`src/rtl/msrv32_integer_file_sb.sv`:
```
// Parametrised integer register file with same-cycle write bypass and a
// per-register pending scoreboard whose occupancy is tracked by a counter.
module msrv32_integer_file_sb #(
  parameter int unsigned XLEN     = 32,
  parameter int unsigned NREGS    = 32,
  parameter bit          ZERO_REG = 1'b1,
  parameter bit          BYPASS   = 1'b1,
  localparam int unsigned AW      = $clog2(NREGS)
) (
  input  logic            ms_riscv32_mp_clk_in,
  input  logic            ms_riscv32_mp_rst_n_in,
  input  logic [AW-1:0]   rs_1_addr_in,
  input  logic [AW-1:0]   rs_2_addr_in,
  output logic [XLEN-1:0] rs_1_out,
  output logic [XLEN-1:0] rs_2_out,
  output logic            rs_1_busy_out,
  output logic            rs_2_busy_out,
  input  logic            wr_en_in,
  input  logic [AW-1:0]   rd_addr_in,
  input  logic [XLEN-1:0] rd_in,
  input  logic            issue_en_in,
  input  logic [AW-1:0]   issue_rd_addr_in,
  output logic [AW:0]     pending_cnt_out
);

  logic [XLEN-1:0]  regs [NREGS];
  logic [NREGS-1:0] pending;
  logic [NREGS-1:0] pending_nxt;
  logic [AW:0]      cnt;
  logic [AW:0]      cnt_nxt;
  logic             wr_ok;
  logic             iss_ok;
  logic             cnt_inc;
  logic             cnt_dec;

  assign wr_ok  = wr_en_in    && !(ZERO_REG && rd_addr_in == '0);
  assign iss_ok = issue_en_in && !(ZERO_REG && issue_rd_addr_in == '0);

  // Issue wins over write on the same address, so a write only frees a
  // pending entry when it is not being re-reserved in the same cycle.
  assign cnt_inc = iss_ok && !pending[issue_rd_addr_in];
  assign cnt_dec = wr_ok && pending[rd_addr_in] &&
                   !(iss_ok && issue_rd_addr_in == rd_addr_in);

  always_comb begin
    pending_nxt = pending;
    if (wr_ok)
      pending_nxt[rd_addr_in] = 1'b0;
    if (iss_ok)
      pending_nxt[issue_rd_addr_in] = 1'b1;
  end

  assign cnt_nxt = cnt + (AW+1)'(cnt_inc) - (AW+1)'(cnt_dec);

  always_ff @(posedge ms_riscv32_mp_clk_in or negedge ms_riscv32_mp_rst_n_in) begin
    if (!ms_riscv32_mp_rst_n_in) begin
      for (int i = 0; i < NREGS; i++)
        regs[i] <= '0;
      pending <= '0;
      cnt     <= '0;
    end else begin
      if (wr_ok)
        regs[rd_addr_in] <= rd_in;
      pending <= pending_nxt;
      cnt     <= cnt_nxt;
    end
  end

  assign pending_cnt_out = cnt;

  always_comb begin
    rs_1_out      = regs[rs_1_addr_in];
    rs_1_busy_out = pending[rs_1_addr_in];
    if (ZERO_REG && rs_1_addr_in == '0) begin
      rs_1_out      = '0;
      rs_1_busy_out = 1'b0;
    end else if (BYPASS && wr_en_in && rd_addr_in == rs_1_addr_in) begin
      rs_1_out      = rd_in;
      rs_1_busy_out = 1'b0;
    end
  end

  always_comb begin
    rs_2_out      = regs[rs_2_addr_in];
    rs_2_busy_out = pending[rs_2_addr_in];
    if (ZERO_REG && rs_2_addr_in == '0) begin
      rs_2_out      = '0;
      rs_2_busy_out = 1'b0;
    end else if (BYPASS && wr_en_in && rd_addr_in == rs_2_addr_in) begin
      rs_2_out      = rd_in;
      rs_2_busy_out = 1'b0;
    end
  end

endmodule
```
`config.mk`:
```
export PLATFORM = asap7
export DESIGN_NAME = msrv32_integer_file_sb
export DESIGN_NICKNAME = d
export VERILOG_FILES = /design/src/rtl/msrv32_integer_file_sb.sv
export SDC_FILE = /design/constraint.sdc
export NUM_CORES = 2
export LEC_CHECK = 0
export BUFFER_PORTS_ARGS = -buffer_cell BUFx4_ASAP7_75t_R
export CAP_MARGIN = 5
export CELL_PAD_IN_SITES_DETAIL_PLACEMENT = 0
export CELL_PAD_IN_SITES_GLOBAL_PLACEMENT = 2
export CORE_UTILIZATION = 33
export CORNER = WC
export DETAILED_ROUTE_END_ITERATION = 7
export PLACE_DENSITY_LB_ADDON = 0.08
export SKIP_CTS_REPAIR_TIMING = 1
export SYNTH_ARGS = -nofsm -noshare
export SYNTH_HDL_FRONTEND = slang
export SYNTH_SLANG_ARGS = --single-unit
```
`constraint.sdc`:
```
# times in ps, capacitances in fF
create_clock -name ms_riscv32_mp_clk_in -period 700 [get_ports ms_riscv32_mp_clk_in]
set_input_delay 140 -clock ms_riscv32_mp_clk_in [delete_from_list [all_inputs] [get_ports ms_riscv32_mp_clk_in]]
set_output_delay 140 -clock ms_riscv32_mp_clk_in [all_outputs]
set_load 0.5 [all_outputs]
```
After elaboration in Yosys (flattened, before gate mapping):

Cells that the tools add are included.

* add/subtract/negate cells: 2
* bitwise gates (word level): 6
* $lt $le $gt $ge: 10
* equality and inequality tests: 3
* mux-type cells: 31
* reductions and logical operators: 19

Operators by type and width (count)
* $bwmux 1024: 1
* $mux 32: 11
* $bmux 32 s5: 2
* $demux 32 s5: 1
* $and 32x32->32: 1
* $not 32->32: 1
* $or 32x32->32: 1
* $lt 5x6->1 const B: 4
* $bmux 1 s5: 4
* $logic_not 5->1: 4
* $ge 6x6->1 const B: 3
* $not 5->6: 3
* $eq 5x5->1: 3
* $logic_and 1x1->1: 11
* $demux 1 s5: 2
* $ge 5x1->1 const B: 2
* $mux 1: 10
* $add 6x1->6: 1
* $lt 6x1->1 const B: 1
* $sub 6x1->6: 1
* $logic_not 1->1: 4

* bits of input ports: 56
* register bits: 1062
* word-level logic and storage cells: 105
* output and inout bits: 72

Depth between registers and ports, before layout:

* depth in word-level cells: 9
* depth in mapped cells: 14
* gate-level depth less buffers: 12

Worst setup path after synthesis:

Ideal clock, no wire load.

* path type: input to register
* from: input issue_rd_addr_in[3]
* to: register cnt[4] (netlist: pending_cnt_out[4])
* required time: 665.6 ps
* setup time: 34.4 ps
* path buffers: 1
* arrival time: 681.7 ps
* stages on the path: 13
* setup slack: -16.1 ps
* cell sequence: BUFx3 OR3x1 OR4x1 OAI21x1 OR5x1 OR4x1 XOR2x2 OR2x2 FAx1 INVx1 NOR2x1 AO21x1 XNOR2x2

* cells in the longest elaborated chain, start to end: 7
* elaborated cells between the ends (all ways): 13
* classes of those cells: add/sub: 2; eq/ne: 1; mux: 2; reduce/logical: 8

RTL lines
* start: declaration: line 22 `input logic [AW-1:0] issue_rd_addr_in,`
* parallel branches: the longest is 6 deep, another holds $add 6x1->6
* $sub 6x1->6 *: line 53 `assign cnt_nxt = cnt + (AW+1)'(cnt_inc) - (AW+1)'(cnt_dec);`
* net cnt_nxt[4]: line 30 `logic [AW:0] cnt_nxt;`
* end signal: assignment: line 65 `cnt <= cnt_nxt;`
* end: declaration: line 29 `logic [AW:0] cnt;`

Mark *: on every way through the listed nets, which the timed path passes. The select of a mux whose other input is x is not followed.
A chain may end at the register's enable or synchronous reset.

Worst setup path in the final report:

* from: input rs_1_addr_in[1]
* to: output rs_1_out[21]

* cells in the longest elaborated chain, start to end: 6
* elaborated cells between the ends (all ways): 9
* classes of those cells: eq/ne: 1; mux: 5; bitwise: 1; reduce/logical: 2

RTL lines
* start: declaration: line 12 `input logic [AW-1:0] rs_1_addr_in,`
* $not 5->6 (not written as such): line 72 `rs_1_out = regs[rs_1_addr_in];`
* $bmux 32 s5: line 72
* $mux 32 (not written as such) (2 in a row): line 72
* $mux 32: line 77 `end else if (BYPASS && wr_en_in && rd_addr_in == rs_1_addr_in) begin`
* $mux 32 *: line 74 `if (ZERO_REG && rs_1_addr_in == '0) begin`
* end: declaration: line 14 `output logic [XLEN-1:0] rs_1_out,`

Mark *: on every way between the ends. The rest lies on a longest branch, timed or not. The select of a mux whose other input is x is not followed.

==> results_dict.tcl <==
set metrics [dict create \
    status "finished with violations" \
    violations "setup timing" \
    dp_slack_ps -110.4 \
    cts.clk_slew.worst_paths_ps 20 \
    numClockSinks 1029 \
    area_growth_pct 17.49 \
    drt_iter0_markers 2300 \
    synth-seq-cells 1029 \
    h-tree-depth 3 \
    setup_viol 66 \
    syn_avg_cell_area_um2 0.1272 \
    worstPathArrival_ps 655 \
    power_mw 5.278 \
    multi_input_area_um2 507.8 \
    firstDrtPassIters 5 \
    ys_types 37 \
    cap_violations 0 \
    synth_compound_area_frac 0.2923 \
    num_rows 201 \
    finalHoldViolCount 0 \
    cts_buffer_depth 4 \
    r2r_setup_slack_ps 60 \
    route.detailed.drc 0 \
    die_x_um 56.61 \
    wl_um 38760 \
    die-height_um 56.61 \
    fillers 14990 \
    maxSlewHeadroom 0.2922 \
    synth_cells 7736 \
    startpoint "rs_1_addr_in[1]" \
    core_area_um2 2960 \
    fin_setup_tns_ps -4401 \
    critPathCapture "rs_1_out[21]" \
    cts_tree "built" \
    antenna_cells 0 \
    ys_top_cells_by_area "DFFASRHQNx1 (40%), AO21x1 (14%), OA211x2 (10%)" \
    synth_top_area_cell "DFFASRHQNx1" \
    seq_area_frac_synth 0.3964 \
    drive_gt1_frac 0.2779 \
    yosys.area_share.simple 0.2198 \
    p_clk_frac 0.288 \
    synth_flop_cell "DFFASRHQNx1" \
    grtUsageTotal 0.1341 \
    synthAdderAreaFrac 0.0002074 \
    gp_congestion 0.5900 \
    regToRegEndpoint "pending_cnt_out[4]" \
    critPathLaunchType "primary input" \
    powerDensity_nw_per_um2 4565 \
    r2r_cells 12 \
    p_seq_frac 0.390 \
    max-vdd-ir-drop_v 0.002050 \
    synth_commonest_cells "AO21x1 (1593), NOR2x1 (1066), DFFASRHQNx1 (1029), OA211x2 (847), BUFx2 (755)" \
    synth_comb_area_leader "compound AO/OA/AOI/OAI gates" \
    initial_core_util 0.3325 \
    final_nets 9158 \
    avgRoutedWirePerCell_um 3.972 \
    critical_path_class "primary input to output pin" \
    fmax_mhz 1258 \
    vias_per_cell 8.573 \
    synth_xor_area_frac 0.002637 \
    regArea_um2 390.1 \
    period_share 1.136 \
    ys_warn_count 1 \
    grt_pass1_wl_um 50450 \
    ant_nets 0 \
    layout.cells.non_filler 9758 \
    p_switching_mw 1.636 \
    rsz0062_at_grt "true" \
    cts_buffers 75 \
    io_pins 128 \
    required_ps 560 \
    switching_share 0.3099 \
    grt_max_degree 74 \
    critPathMaxFanout 14 \
    pwr-share-comb 0.322 \
    synth.most_common_cell "AO21x1" \
    end_kind "output pin" \
    timing.rr.start "pending[12]" \
    p_int_mw 3.631 \
    p_leak_nw 11320 \
    worst_clock_skew_ps 8.590 \
    ys_async_sr_fraction 1.000 \
    hpwl_um 25790 \
    routed-via-count 83660 \
    holdWs_ps 16.05 \
    setup_slack_ps -95.08 \
    grt_overflow_total 0 \
    clock_latency_ps 157 \
    synthDominantCellAreaShare 0.3964 \
    io_buffers 127 \
    hold_path_class "primary input to async pin" \
    ctsRootBufferMaster "BUFx16f" \
    die_area_um2 3204 \
    slew_violations 0 \
    worst_pin_slew_ps 226.5 \
    min_period_ps 795.1 \
    placed_cells 9411 \
    grt_pass1_vias 66170 \
    synth_area_um2 984.1 \
]
-- per-stage QoR --
stage	utilization	cell area (um2)
after floorplan	-	1029
after global placement	0.3629	1074
after detailed placement	0.3629	1074
after CTS	0.3764	1114
after global routing	0.3906	1156
final	0.3906	1156
-- how the worst min path moves through the flow --
stage / end / slack [ps] / depth (start not counted)
global route: regs[978] / 3 / 2
floorplan: pending[11] / 81 / 1
global placement: pending[11] / 85 / 1
finish: regs[978] / 16 / 2
detailed placement: pending[11] / 84 / 1
CTS: regs[406] / -48 / 1
-- routing by layer --
layer | track usage | vias to the layer above | routed length [um]
M1 | - | 27920 | -
M2 | 0.3353 | 50220 | 15920
M3 | 0.2768 | 5135 | 19050
M4 | 0.02613 | 369 | 3225
M5 | 0.01503 | 4 | 574
M6 | 0 | 4 | 0
M7 | 0 | - | 1
-- worst max-delay path, stage by stage --
cell	delay (ps)
BUFx16f	27
BUFx6f	51
BUFx2	47
NAND2x1	14
OA211x2	53
OR3x1	46
AND3x1	30
OR3x1	45
AO21x1	43
OA211x2	72
BUFx4	51
-- power groups by stage --
| stage | combinational, mW | sequential (mW) | clock [mW] |
|---|---|---|---|
| after global routing | 1.78 | 2.08 | 1.58 |
| after global placement | 1.58 | 2.08 | 0 |
| final | 1.70 | 2.06 | 1.52 |
| after floorplan | 1.32 | 2.02 | 0 |
| after CTS | 1.60 | 2.06 | 1.53 |
| after detailed placement | 1.59 | 2.08 | 0 |
-- flip-flops by register name (all words and copies together), names as in the netlist --
register / flops
regs: 992
pending: 31
pending_cnt_out: 6
-- cell families (layout without fill, tap and decap cells) --
kind of cell,count (synthesis),after routing
AOI/OAI and AO/OA,2843,2843
xor gates and xnor gates,16,16
adders and majority gates,1,1
buffers and inverters,1378,1767
DFF,1029,1029
other,1,1029
and+or+nand+nor,2468,2468
-- final cells by class --
type / count / area share
repair inverters: 1 / 0.00007566
well taps: 605 / 0.01526
tie cells: 1029 / 0.03893
repair buffers: 1107 / 0.1138
inverters: 530 / 0.02085
flip-flops and latches: 1029 / 0.3374
clock inverters: 22 / 0.001765
multi-input cells: 5328 / 0.4392
clock buffers: 107 / 0.03274
-- layout by cell type (no fill, tap or decap), types with 10 or more instances in the layout --
master,synthesis,layout
OR2x2,58,57
OA21x2,97,97
XOR2x2,10,10
INVx3,0,14
AND2x2,233,228
AND3x1,164,159
AO21x2,0,10
BUFx2,755,402
BUFx3,79,164
AO221x1,63,63
OR3x1,211,211
BUFx5,0,55
DFFASRHQNx1,1029,1029
BUFx10,0,17
OA33x2,13,13
BUFx6f,8,241
NOR2x1,1066,1066
OA211x2,847,847
BUFx4,0,86
BUFx8,0,15
AOI21x1,18,18
BUFx4f,5,32
OAI22x1,34,34
INVx1,529,516
INVx4,0,11
OAI21x1,154,154
BUFx24,0,68
TIEHIx1,1,1029
BUFx12f,1,120
AO21x1,1593,1583
NAND2x1,716,711
BUFx16f,0,13
Note: power is estimated with default switching activity, not from simulation.
